## src/rtl/proc_mc_ctrl_if.sv

```systemverilog
// Control/memory-handshake bundle between the multicycle controller and the
// datapath plus instruction/data memories.
interface proc_mc_ctrl_if #(
    parameter int CNT_W = 32
);
    logic [31:0]      instr;
    logic             iReady;
    logic             dReady;
    logic             Zero;
    logic             iReq;
    logic             MemRead;
    logic             MemWrite;
    logic             IRWrite;
    logic             ALUSrc;
    logic [3:0]       ALUCtrl;
    logic             RegWrite;
    logic             MemToReg;
    logic             loadPC;
    logic             PCSrc;
    logic             halt;
    logic [1:0]       halt_cause;
    logic [CNT_W-1:0] cycle_cnt;
    logic [CNT_W-1:0] instret_cnt;

    // The controller drives the strobes; memories and datapath drive the rest.
    modport master (
        input  instr, iReady, dReady, Zero,
        output iReq, MemRead, MemWrite, IRWrite, ALUSrc, ALUCtrl, RegWrite,
               MemToReg, loadPC, PCSrc, halt, halt_cause, cycle_cnt, instret_cnt
    );

    modport slave (
        output instr, iReady, dReady, Zero,
        input  iReq, MemRead, MemWrite, IRWrite, ALUSrc, ALUCtrl, RegWrite,
               MemToReg, loadPC, PCSrc, halt, halt_cause, cycle_cnt, instret_cnt
    );
endinterface

```

## src/rtl/proc_mc_ctrl.sv

```systemverilog
// Multicycle RV32I control unit: sequences IF/ID/EX/MEM/WB, stalls on memory
// handshakes with an optional timeout, and keeps cycle/retire counters.
module proc_mc_ctrl #(
    parameter int CNT_W   = 32,
    parameter int TIMEOUT = 0
) (
    input  logic           clk,
    input  logic           rst,
    proc_mc_ctrl_if.master bus
);
    localparam int WAIT_W = (TIMEOUT > 0) ? $clog2(TIMEOUT + 1) : 1;

    localparam logic [6:0] OP_R   = 7'b0110011;
    localparam logic [6:0] OP_I   = 7'b0010011;
    localparam logic [6:0] OP_LW  = 7'b0000011;
    localparam logic [6:0] OP_SW  = 7'b0100011;
    localparam logic [6:0] OP_BEQ = 7'b1100011;

    localparam logic [3:0] ALU_AND = 4'b0000;
    localparam logic [3:0] ALU_OR  = 4'b0001;
    localparam logic [3:0] ALU_ADD = 4'b0010;
    localparam logic [3:0] ALU_XOR = 4'b0011;
    localparam logic [3:0] ALU_SUB = 4'b0110;
    localparam logic [3:0] ALU_SLT = 4'b0111;
    localparam logic [3:0] ALU_SLL = 4'b1000;
    localparam logic [3:0] ALU_SRL = 4'b1001;
    localparam logic [3:0] ALU_SRA = 4'b1010;

    typedef enum logic [2:0] {IF, ID, EX, MEM, WB, HALT} StateT;

    StateT             state;
    logic [31:0]       ir;
    logic [WAIT_W-1:0] waitCnt;
    logic [CNT_W-1:0]  cycleCnt;
    logic [CNT_W-1:0]  instretCnt;
    logic [1:0]        haltCause;

    logic [6:0] opcode;
    logic [2:0] funct3;
    logic       funct7b5;
    logic       isR, isI, isLw, isSw, isBeq, isLegal;
    logic       timedOut;
    logic [3:0] aluOp;
    logic       unusedIrBits;

    assign opcode   = ir[6:0];
    assign funct3   = ir[14:12];
    assign funct7b5 = ir[30];
    assign isR      = (opcode == OP_R);
    assign isI      = (opcode == OP_I);
    assign isLw     = (opcode == OP_LW);
    assign isSw     = (opcode == OP_SW);
    assign isBeq    = (opcode == OP_BEQ);
    assign isLegal  = isR | isI | isLw | isSw | isBeq;
    assign timedOut = (TIMEOUT > 0) && (waitCnt == WAIT_W'(TIMEOUT));

    // Register numbers and immediates belong to the datapath, not to control.
    assign unusedIrBits = ^{ir[31], ir[29:15], ir[11:7]};

    // funct7[5] means SUB only for register ops; on immediates it is imm data.
    always_comb begin
        aluOp = ALU_ADD;
        case (funct3)
            3'b000:  aluOp = (isR && funct7b5) ? ALU_SUB : ALU_ADD;
            3'b111:  aluOp = ALU_AND;
            3'b110:  aluOp = ALU_OR;
            3'b100:  aluOp = ALU_XOR;
            3'b010:  aluOp = ALU_SLT;
            3'b001:  aluOp = ALU_SLL;
            3'b101:  aluOp = funct7b5 ? ALU_SRA : ALU_SRL;
            default: aluOp = ALU_ADD;
        endcase
    end

    always_comb begin
        bus.iReq     = 1'b0;
        bus.IRWrite  = 1'b0;
        bus.MemRead  = 1'b0;
        bus.MemWrite = 1'b0;
        bus.ALUSrc   = 1'b0;
        bus.ALUCtrl  = 4'b0000;
        bus.RegWrite = 1'b0;
        bus.MemToReg = 1'b0;
        bus.loadPC   = 1'b0;
        bus.PCSrc    = 1'b0;
        bus.halt     = 1'b0;
        case (state)
            IF: begin
                bus.iReq    = 1'b1;
                bus.IRWrite = bus.iReady;
            end
            EX: begin
                if (isBeq) begin
                    bus.ALUCtrl = ALU_SUB;
                    bus.loadPC  = 1'b1;
                    bus.PCSrc   = bus.Zero;
                end else if (isLw || isSw) begin
                    bus.ALUSrc  = 1'b1;
                    bus.ALUCtrl = ALU_ADD;
                end else begin
                    bus.ALUSrc  = isI;
                    bus.ALUCtrl = aluOp;
                end
            end
            MEM: begin
                bus.MemRead  = isLw;
                bus.MemWrite = isSw;
                bus.loadPC   = isSw && bus.dReady;
            end
            WB: begin
                bus.RegWrite = 1'b1;
                bus.MemToReg = isLw;
                bus.loadPC   = 1'b1;
            end
            HALT: bus.halt = 1'b1;
            default: ;
        endcase
    end

    assign bus.halt_cause  = haltCause;
    assign bus.cycle_cnt   = cycleCnt;
    assign bus.instret_cnt = instretCnt;

    // The wait counter defaults to zero so it clears on every state change;
    // only a stalled IF/MEM cycle keeps it counting.
    always_ff @(posedge clk) begin
        if (rst) begin
            state      <= IF;
            ir         <= '0;
            waitCnt    <= '0;
            cycleCnt   <= '0;
            instretCnt <= '0;
            haltCause  <= 2'b00;
        end else if (state != HALT) begin
            cycleCnt <= cycleCnt + 1'b1;
            waitCnt  <= '0;
            if (bus.loadPC) begin
                instretCnt <= instretCnt + 1'b1;
            end
            case (state)
                IF: begin
                    if (bus.iReady) begin
                        ir    <= bus.instr;
                        state <= ID;
                    end else if (timedOut) begin
                        state     <= HALT;
                        haltCause <= 2'b10;
                    end else begin
                        waitCnt <= waitCnt + 1'b1;
                    end
                end
                ID: begin
                    if (isLegal) begin
                        state <= EX;
                    end else begin
                        state     <= HALT;
                        haltCause <= 2'b01;
                    end
                end
                EX: begin
                    if (isBeq) begin
                        state <= IF;
                    end else if (isLw || isSw) begin
                        state <= MEM;
                    end else begin
                        state <= WB;
                    end
                end
                MEM: begin
                    if (bus.dReady) begin
                        state <= isLw ? WB : IF;
                    end else if (timedOut) begin
                        state     <= HALT;
                        haltCause <= 2'b10;
                    end else begin
                        waitCnt <= waitCnt + 1'b1;
                    end
                end
                WB: state <= IF;
                default: state <= HALT;
            endcase
        end
    end
endmodule

```

## src/flat_wrapper.sv

```systemverilog
// flat-port wrapper written by rule: the top's interface ports become plain ports
module proc_mc_ctrl_flat 
#(
    parameter int CNT_W   = 32,
    parameter int TIMEOUT = 0
)
  (clk, rst, bus_instr, bus_iReady, bus_dReady, bus_Zero, bus_iReq, bus_MemRead, bus_MemWrite, bus_IRWrite, bus_ALUSrc, bus_ALUCtrl, bus_RegWrite, bus_MemToReg, bus_loadPC, bus_PCSrc, bus_halt, bus_halt_cause, bus_cycle_cnt, bus_instret_cnt);
  proc_mc_ctrl_if #(.CNT_W(CNT_W)) bus_i ();
  input  logic clk;
  input  logic rst;
  input wire logic [$bits(bus_i.instr)-1:0] bus_instr;
  input wire logic [$bits(bus_i.iReady)-1:0] bus_iReady;
  input wire logic [$bits(bus_i.dReady)-1:0] bus_dReady;
  input wire logic [$bits(bus_i.Zero)-1:0] bus_Zero;
  output wire logic [$bits(bus_i.iReq)-1:0] bus_iReq;
  output wire logic [$bits(bus_i.MemRead)-1:0] bus_MemRead;
  output wire logic [$bits(bus_i.MemWrite)-1:0] bus_MemWrite;
  output wire logic [$bits(bus_i.IRWrite)-1:0] bus_IRWrite;
  output wire logic [$bits(bus_i.ALUSrc)-1:0] bus_ALUSrc;
  output wire logic [$bits(bus_i.ALUCtrl)-1:0] bus_ALUCtrl;
  output wire logic [$bits(bus_i.RegWrite)-1:0] bus_RegWrite;
  output wire logic [$bits(bus_i.MemToReg)-1:0] bus_MemToReg;
  output wire logic [$bits(bus_i.loadPC)-1:0] bus_loadPC;
  output wire logic [$bits(bus_i.PCSrc)-1:0] bus_PCSrc;
  output wire logic [$bits(bus_i.halt)-1:0] bus_halt;
  output wire logic [$bits(bus_i.halt_cause)-1:0] bus_halt_cause;
  output wire logic [$bits(bus_i.cycle_cnt)-1:0] bus_cycle_cnt;
  output wire logic [$bits(bus_i.instret_cnt)-1:0] bus_instret_cnt;
  assign bus_i.instr = bus_instr;
  assign bus_i.iReady = bus_iReady;
  assign bus_i.dReady = bus_dReady;
  assign bus_i.Zero = bus_Zero;
  assign bus_iReq = bus_i.iReq;
  assign bus_MemRead = bus_i.MemRead;
  assign bus_MemWrite = bus_i.MemWrite;
  assign bus_IRWrite = bus_i.IRWrite;
  assign bus_ALUSrc = bus_i.ALUSrc;
  assign bus_ALUCtrl = bus_i.ALUCtrl;
  assign bus_RegWrite = bus_i.RegWrite;
  assign bus_MemToReg = bus_i.MemToReg;
  assign bus_loadPC = bus_i.loadPC;
  assign bus_PCSrc = bus_i.PCSrc;
  assign bus_halt = bus_i.halt;
  assign bus_halt_cause = bus_i.halt_cause;
  assign bus_cycle_cnt = bus_i.cycle_cnt;
  assign bus_instret_cnt = bus_i.instret_cnt;
  proc_mc_ctrl #(.CNT_W(CNT_W), .TIMEOUT(TIMEOUT)) u_core (.clk(clk), .rst(rst), .bus(bus_i));
endmodule
```

## config.mk

```make
export PLATFORM = asap7
export DESIGN_NAME = proc_mc_ctrl_flat
export DESIGN_NICKNAME = d
export VERILOG_FILES = /design/src/rtl/proc_mc_ctrl_if.sv /design/src/rtl/proc_mc_ctrl.sv /design/src/flat_wrapper.sv
export SDC_FILE = /design/constraint.sdc
export NUM_CORES = 1
export LEC_CHECK = 0
export ABC_AREA = 0
export BUFFER_PORTS_ARGS = -buffer_cell BUFx2_ASAP7_75t_R
export CELL_PAD_IN_SITES_DETAIL_PLACEMENT = 0
export CELL_PAD_IN_SITES_GLOBAL_PLACEMENT = 2
export CORE_AREA = 1 1 15.5 15.7
export CORNER = WC
export DETAILED_ROUTE_END_ITERATION = 7
export DIE_AREA = 0 0 16.5 16.7
export GPL_ROUTABILITY_DRIVEN = 0
export PLACE_DENSITY_LB_ADDON = 0.12
export REMOVE_ABC_BUFFERS = 1
export SLEW_MARGIN = 20
export SYNTH_ARGS = -nofsm -noshare
export SYNTH_HDL_FRONTEND = slang
export SYNTH_SLANG_ARGS = --single-unit
```

## constraint.sdc

```tcl
# times in ps, capacitances in fF
create_clock -name clk -period 750 [get_ports clk]
set_input_delay 37.5 -clock clk [delete_from_list [all_inputs] [get_ports clk]]
set_output_delay 37.5 -clock clk [all_outputs]
set_load 10 [all_outputs]
```

==> flow_summary.ini, run 1 <==
[pwr]
p_per_area_mw_per_mm2 = 3987
p_leak_nw = 944.2
clock_power_share_pct = 22.3
p_sw_uw = 103.5
p_seq_share_pct = 44.4
p_int_uw = 174.4
power_uw = 278.9
ir_drop_uv = 866.4
swShare_pct = 37.12
p_comb_share_pct = 33.2

[sta]
hold_slack_ps = 12.10
hold_violations = 0
setup_slack_ps = 110.8
finClkSkew_ps = 7.023
max_slew_margin_pct = 30.10
finalSetupViolations = 0
worst_slew_pin_slew_ps = 223.7
timing.final.crit_share_pct = 85.23
finalCriticalPeriod_ps = 639.2
tns_ps = 0
max_freq_mhz = 1564
rsz0062_at_grt = no
maxSlewViolCount = 0

[cts]
clk_latency_ps = 93
clkTransAtPathRegs_ps = 36
cts_setup_buffers = 0
cts_resized = 0
cts_buffers = 9
cts_root_buf = BUFx4
clock-sinks = 79
htree_levels = 3
cts_hold_buf = 11
clk_path_buf_depth = 2
cts_tree = done

[worst_setup_path]
cp.arrival_ps = 602
path_class = reg -> out
endpoint_kind = output port
start_kind = flip-flop
worstPathRequired_ps = 713
cp_max_fo = 15

[layout]
diodes = 0
area_growth_pct = 12.66
fillCellCount = 1062
layout-drive-gt1-share_pct = 37.13
fin_util_pct = 33.15
nNetsFinal = 612

[die]
num_rows = 54
fp.dieArea_um2 = 275.6
die_w_um = 16.50
die_h_um = 16.70
core_area_um2 = 211.0
initial_core_util_pct = 29.42
num_io_pins = 117

[yosys]
synth_top_cell_by_area = DFFHQNx1
yosysMostFrequentCell = INVx1
synth_comb_area_leader = simple AND/OR/NAND/NOR gates
ys_top_cells_by_area = DFFHQNx1 (37%), BUFx2 (7.0%), OA211x2 (6.2%)
yosys-top-cells-count = INVx1 (84), DFFHQNx1 (79), BUFx2 (60)
yosys.area.top_type_share_pct = 37.11
synth_cells = 520
synth-seq-area-share_pct = 37.11
synth_seq_cells = 79
async_reset_ff_share_pct = 0
synth-xor-area-share_pct = 3.100
synth_warnings = 1
synth_cell_type_count = 27
syn_area_um2 = 62.08
synth_flop_cell = DFFHQNx1
synth-compound-area-share_pct = 20.24
syn_avg_cell_area_um2 = 0.1194
synthAdderAreaFrac_pct = 0
synth-simple-area-share_pct = 25.90

[placement]
pre_cts_ws_ps = 161.4
port-buffer-count = 94
dpl.hpwl_um = 934.2

[routing]
wirelength_mm = 1.303
drtAntennaViolNets = 0
dr_total_vias = 4477
detail_route.wl_per_cell_um = 1.897
drc_errors = 0
dr.first_iter.drc_count = 76
drtPass1Iterations = 4
viasPerCell = 6.517

[hold_path]
hp-class = in -> reg

[global_routing]
grt_overflow = 0
grt_pass1_vias = 4232
grt_usage_pct = 5.796
grt_first_pass_wirelength_mm = 2.054
grt_start_max_net_pins = 48

[run]
maxCapViolations = 0

[outcome]
status = finished, final reports clean
-- through the flow --
step | cell area [µm²] | std cells
floorplan | 57.33 | 457
global placement | 67.52 | 661
detailed placement | 67.52 | 661
CTS | 69.94 | 687
global route | 69.94 | 687
finish | 69.94 | 687
-- registers in the layout, indices dropped and copies added (netlist names) --
register / flops
u_core.bus.cycle_cnt: 32
u_core.ir: 11
u_core.state: 3
u_core.bus.instret_cnt: 32
u_core.bus.halt_cause: 1
-- layer usage --
metal / vias up / track usage, % / routed length (µm)
M7: - / 0 / 0
M6: 0 / 0 / 0
M5: 0 / 1.845 / 41
M4: 54 / 2.448 / 98
M3: 178 / 10.59 / 595
M2: 2407 / 13.64 / 568
M1: 1838 / - / -
-- cell type report --
type | instances | area (µm²) | share of cell area (%)
Inverter | 84 | 3.689 | 5.274
Multi-Input combinational cell | 293 | 30.57 | 43.71
Sequential cell | 79 | 23.04 | 32.94
Timing Repair Buffer | 107 | 7.829 | 11.19
Tie cell | 1 | 0.04374 | 0.06254
Tap cell | 108 | 3.149 | 4.503
Clock inverter | 2 | 0.1458 | 0.2085
Clock buffer | 13 | 1.473 | 2.105
-- logic make-up after synthesis --
group,Yosys count
AO/OA/AOI/OAI,110
XOR/XNOR,12
buffers and inverters,147
flip-flops,79
other,1
AND/OR/NAND/NOR,171
-- power groups by stage --
stage	combinational (mW)	sequential, mW	clock, mW
2_1_floorplan	0.0769	0.127	0
3_3_place_gp	0.0925	0.128	0
3_5_place_dp	0.0926	0.128	0
4_1_cts	0.0936	0.124	0.0638
5_1_grt	0.0971	0.125	0.0670
6_report	0.0926	0.124	0.0623
-- layout by cell type, fill, tap and decap left out, types with 8 or more instances in the layout --
| master | instances |
|---|---|
| AND2x2 | 17 |
| AND3x1 | 33 |
| AO21x1 | 18 |
| AOI21x1 | 8 |
| BUFx2 | 105 |
| BUFx4 | 9 |
| DFFHQNx1 | 79 |
| INVx1 | 83 |
| NAND2x1 | 19 |
| NOR2x1 | 11 |
| OA211x2 | 33 |
| OA21x2 | 16 |
| OAI21x1 | 28 |
| OR2x2 | 11 |
| OR3x1 | 33 |
| OR4x1 | 25 |
| OR5x1 | 9 |
| XNOR2x2 | 12 |
-- final timing paths --
path	start	to	slack [ps]	depth (start not counted)
max reg2reg	u_core.bus.instret_cnt[2]	u_core.bus.instret_cnt[29]	157	6
max	u_core.state[1]	bus_loadPC	111	6
min	bus_iReady	u_core.state[0]	12	2
min reg2reg	u_core.bus.cycle_cnt[26]	u_core.bus.cycle_cnt[26]	90	1
-- worst max-delay path, cell delays in order (launching register included) --
cell and delay, ps:
DFFHQNx1 120, INVx1 46, AND3x1 54, AND5x1 71
NOR2x1 27, INVx1 92, BUFx2 94
Note: power is estimated with default switching activity, not from simulation.
==> run 2: changes to the inputs <==
==> constraint.sdc (replaced) <==
# times in ps, capacitances in fF
create_clock -name clk -period 750 [get_ports clk]
set_input_delay 150 -clock clk [delete_from_list [all_inputs] [get_ports clk]]
set_output_delay 150 -clock clk [all_outputs]
set_load 10 [all_outputs]
==> flow_summary.ini, run 2 (synthesis gave the netlist of run 1 again) <==
[layout]
fin_util_pct = 33.23
final_common_cell = BUFx2
regArea_um2 = 23.04
mostFrequentLayoutCells = BUFx2 (97), INVx1 (83), DFFHQNx1 (79)
nNetsFinal = 603
fillCellCount = 1108
multi_input_area_um2 = 30.57
area_growth_pct = 12.94
diodes = 0
layout-drive-gt1-share_pct = 36.25

[worst_setup_path]
r2r-start = u_core.bus.instret_cnt[2]
cp_max_fo = 8
cp.arrival_ps = 512
cp-startpoint = u_core.state[1]
start_kind = flip-flop
endpoint_kind = output port
r2r_slack_ps = 154
path_class = reg -> out
worstPathRequired_ps = 600

[pwr]
p_per_area_mw_per_mm2 = 4298
ir_drop_uv = 1004
p_leak_nw = 956.5

[cts]
clock-sinks = 79
cts_hold_buf = 0
cts_setup_buffers = 0
clk_path_buf_depth = 2
cts_root_buf = BUFx4
clk_latency_ps = 96
htree_levels = 3
cts_buffers = 9
cts_resized = 0
clkTransAtPathRegs_ps = 38
cts_tree = done

[routing]
routed-wl-m3_um = 595
dr_total_vias = 4458
drtPass1Iterations = 2
wl_m4_um = 109
drc_errors = 0
detail_route.wl_per_cell_um = 1.948
wl_m2_um = 574
drtAntennaViolNets = 0
wirelength_mm = 1.323
viasPerCell = 6.566
dr.first_iter.drc_count = 84

[sta]
finClkSkew_ps = 7.493
worst_slew_pin_slew_ps = 210.2
finalCriticalPeriod_ps = 662.4
hold_violations = 0
max_freq_mhz = 1510
tns_ps = 0
rsz0062_at_grt = no
maxSlewViolCount = 0
hold_slack_ps = 92.08
max_slew_margin_pct = 34.32
finalSetupViolations = 0
timing.final.crit_share_pct = 88.32

[die]
die_h_um = 16.70
die_w_um = 16.50
fp.dieArea_um2 = 275.6
core_area_um2 = 211.0
num_io_pins = 117
num_rows = 54
initial_core_util_pct = 29.42

[placement]
port-buffer-count = 94
dpl.hpwl_um = 951.5

[global_routing]
grt_pass1_vias = 4320
grt_start_max_net_pins = 48
grt_first_pass_wirelength_mm = 2.101
grt_usage_pct = 5.896
grt_overflow = 0

[run]
maxCapViolations = 0

[outcome]
status = finished, final reports clean

[hold_path]
worstHoldStart = u_core.bus.cycle_cnt[26]
hp-class = reg -> reg
-- run 2: cell types whose count changed in the layout (fill, tap and decap cells not counted) --
cell / before / now
BUFx10: 1 / 2
BUFx2: 105 / 97
BUFx5: 0 / 1
BUFx3: 2 / 1
BUFx4f: 3 / 0
BUFx24: 0 / 2
-- run 2: power by group --
part           internal (mW)  total, mW  switching [mW]
sequential             0.114      0.124          0.0102
clock                 0.0484     0.0847          0.0362
combinational         0.0329     0.0927          0.0590
-- run 2: metal layers --
layer	vias up	share of wire (%)	global-route usage [%]
M1	1821	-	-
M2	2392	43	13.37
M3	182	45	10.95
M4	63	8.2	2.839
M5	0	3.3	1.845
M6	0	0	0
M7	-	0	0
-- run 2: worst max-delay path: stages (launching register included) --
cell,delay (ps)
DFFHQNx1,122
INVx1,46
AND3x1,55
AND5x1,71
NOR2x1,29
INVx1,29
BUFx2,65
-- run 2: final timing paths --
kind,to,depth (start not counted)
worst max-delay path,bus_loadPC,6
worst min-delay path,u_core.bus.cycle_cnt[26],1
worst min register to register,u_core.bus.cycle_cnt[26],1
worst max register to register,u_core.bus.instret_cnt[29],6
-- run 2: layout make-up --
type,count,share of cell area [%]
clock buffer,14,3.244
clock inverter,2,0.2079
multi-input combinational,293,43.61
tie,1,0.06238
sequential,79,32.86
inverter,84,5.261
timing repair buffer,98,10.27
tap,108,4.492
-- run 2: through the flow --
step | cells | setup slack, ps | power (mW) | cell area, µm²
after global placement | 663 | 161.6 | 0.2220 | 67.69
after detailed placement | 663 | 158.2 | 0.2218 | 67.69
after floorplan | 457 | -174.0 | 0.2038 | 57.33
after CTS | 679 | 78.12 | 0.3041 | 70.12
final | 679 | 87.58 | 0.3013 | 70.12
after global routing | 679 | 56.99 | 0.3122 | 70.12
==> run 3: changes to the inputs <==
--- a/config.mk
+++ b/config.mk
@@ -10,8 +10,8 @@
 export CELL_PAD_IN_SITES_DETAIL_PLACEMENT = 0
 export CELL_PAD_IN_SITES_GLOBAL_PLACEMENT = 2
-export CORE_AREA = 1 1 15.5 15.7
+export CORE_AREA = 2 2 16.5 16.7
 export CORNER = WC
 export DETAILED_ROUTE_END_ITERATION = 7
-export DIE_AREA = 0 0 16.5 16.7
+export DIE_AREA = 0 0 18.5 18.7
 export GPL_ROUTABILITY_DRIVEN = 0
 export PLACE_DENSITY_LB_ADDON = 0.12
==> constraint.sdc (replaced) <==
# times in ps, capacitances in fF
create_clock -name clk -period 750 [get_ports clk]
set_input_delay 75 -clock clk [delete_from_list [all_inputs] [get_ports clk]]
set_output_delay 75 -clock clk [all_outputs]
set_load 10 [all_outputs]
==> flow_summary.ini, run 3 (synthesis gave the netlist of run 1 again) <==
[outcome]
status = finished, final reports clean

[pwr]
p_leak_nw = 944.3
ir_drop_uv = 950.0
p_seq_share_pct = 43.0
p_sw_uw = 102.8
clock_power_share_pct = 25.0
p_int_uw = 184.8
p_comb_share_pct = 32.0
swShare_pct = 35.63
p_per_area_mw_per_mm2 = 4154

[cts]
clock-sinks = 79
cts_hold_buf = 0
cts_resized = 0
htree_levels = 3
cts_setup_buffers = 0
cts_tree = done
clkTransAtPathRegs_ps = 38
clk_path_buf_depth = 2
cts_root_buf = BUFx4
cts_buffers = 9
clk_latency_ps = 94

[die]
num_rows = 53
core_area_um2 = 206.3
die_w_um = 18.50
initial_core_util_pct = 30.09
num_io_pins = 117
fp.dieArea_um2 = 346.0
die_h_um = 18.70

[worst_setup_path]
critPathSlowestCell = DFFHQNx1
cp.arrival_ps = 566
cp_slowest_stage_delay_ps = 122
crit_chain = INVx1, AND3x1, AND5x1, NOR2x1, INVx1, BUFx2
cp_max_fo = 9
crit_top_cell = INVx1
worstPathRequired_ps = 675
endpoint_kind = output port
start_kind = flip-flop
path_class = reg -> out

[global_routing]
grt_usage_pct = 4.910
grt_overflow = 0
grt_pass1_vias = 4214
grt_start_max_net_pins = 48
grt_first_pass_wirelength_mm = 2.199

[layout]
area_growth_pct = 11.91
diodes = 0
final_common_cell = BUFx2
mostFrequentLayoutCells = BUFx2 (96), INVx1 (83), DFFHQNx1 (79)
fin_area_um2 = 69.47
nNetsFinal = 602
layout-drive-gt1-share_pct = 35.92

[routing]
drtPass1Iterations = 4
wirelength_mm = 1.401
dr_total_vias = 4408
dr.first_iter.drc_count = 75
wl_m2_um = 601
wl_m4_um = 115
drc_errors = 0
viasPerCell = 6.540
routed-wl-m3_um = 623
drtAntennaViolNets = 0
detail_route.wl_per_cell_um = 2.079
dr.max_layer_used = M5

[sta]
finClkSkew_ps = 6.831
hold_slack_ps = 25.92
rsz0062_at_grt = no
maxSlewViolCount = 0
timing.final.crit_share_pct = 85.53
setup_slack_ps = 108.5
max_slew_margin_pct = 34.64
finalCriticalPeriod_ps = 641.5
hold_violations = 0
finalSetupViolations = 0
worst_slew_pin_slew_ps = 209.2
max_freq_mhz = 1559

[placement]
dpl.hpwl_mm = 1.038
port-buffer-count = 94
place_area_um2 = 67.52
pre_cts_ws_ps = 159.2

[hold_path]
hp-class = in -> reg

[run]
maxCapViolations = 0
run 3: worst max-delay path: cells and delay by family (launching register included):
family,cells,cell delay [ps]
buffers and inverters,3,193
AND/OR/NAND/NOR,3,155
flip-flops,1,122
run 3: final cells by class:
cell class	count	area [µm²]
fill	1063	136.8
inverter	84	3.689
clock buffer	13	1.881
timing repair buffer	97	7.086
tap	106	3.091
sequential	79	23.04
multi-input combinational	293	30.57
tie	1	0.04374
clock inverter	1	0.07290
run 3: final timing paths:
path                                  start                          to  slack (ps)  depth (start not counted)
setup / recovery            u_core.state[1]                  bus_loadPC         109                          6
hold / removal                bus_instr[12]               u_core.ir[12]          26                          2
setup reg to reg  u_core.bus.instret_cnt[2]  u_core.bus.instret_cnt[29]         156                          6
hold reg to reg    u_core.bus.cycle_cnt[26]    u_core.bus.cycle_cnt[26]          93                          1
run 3: per-stage QoR:
step           std cells  setup TNS, ps  util [%]  total power, mW
2_1_floorplan        457          -1615         -           0.2038
6_report             674              0     33.67           0.2886
3_3_place_gp         660              0     32.73           0.2219
5_1_grt              674              0     33.67           0.2995
3_5_place_dp         660              0     32.73           0.2216
4_1_cts              674              0     33.67           0.2917
run 3: power groups by stage:
| stage | registers (mW) | clock network (mW) | logic [mW] |
|---|---|---|---|
| 3_3_place_gp | 0.128 | 0 | 0.0935 |
| 4_1_cts | 0.124 | 0.0740 | 0.0937 |
| 5_1_grt | 0.125 | 0.0774 | 0.0973 |
| 6_report | 0.124 | 0.0722 | 0.0924 |
| 2_1_floorplan | 0.127 | 0 | 0.0769 |
| 3_5_place_dp | 0.128 | 0 | 0.0932 |
run 3: per-layer routing:
metal | vias up | global-route usage, %
M7 | - | 0
M6 | 0 | 0
M5 | 0 | 1.862
M4 | 58 | 2.201
M3 | 196 | 9.078
M2 | 2337 | 10.92
M1 | 1817 | -
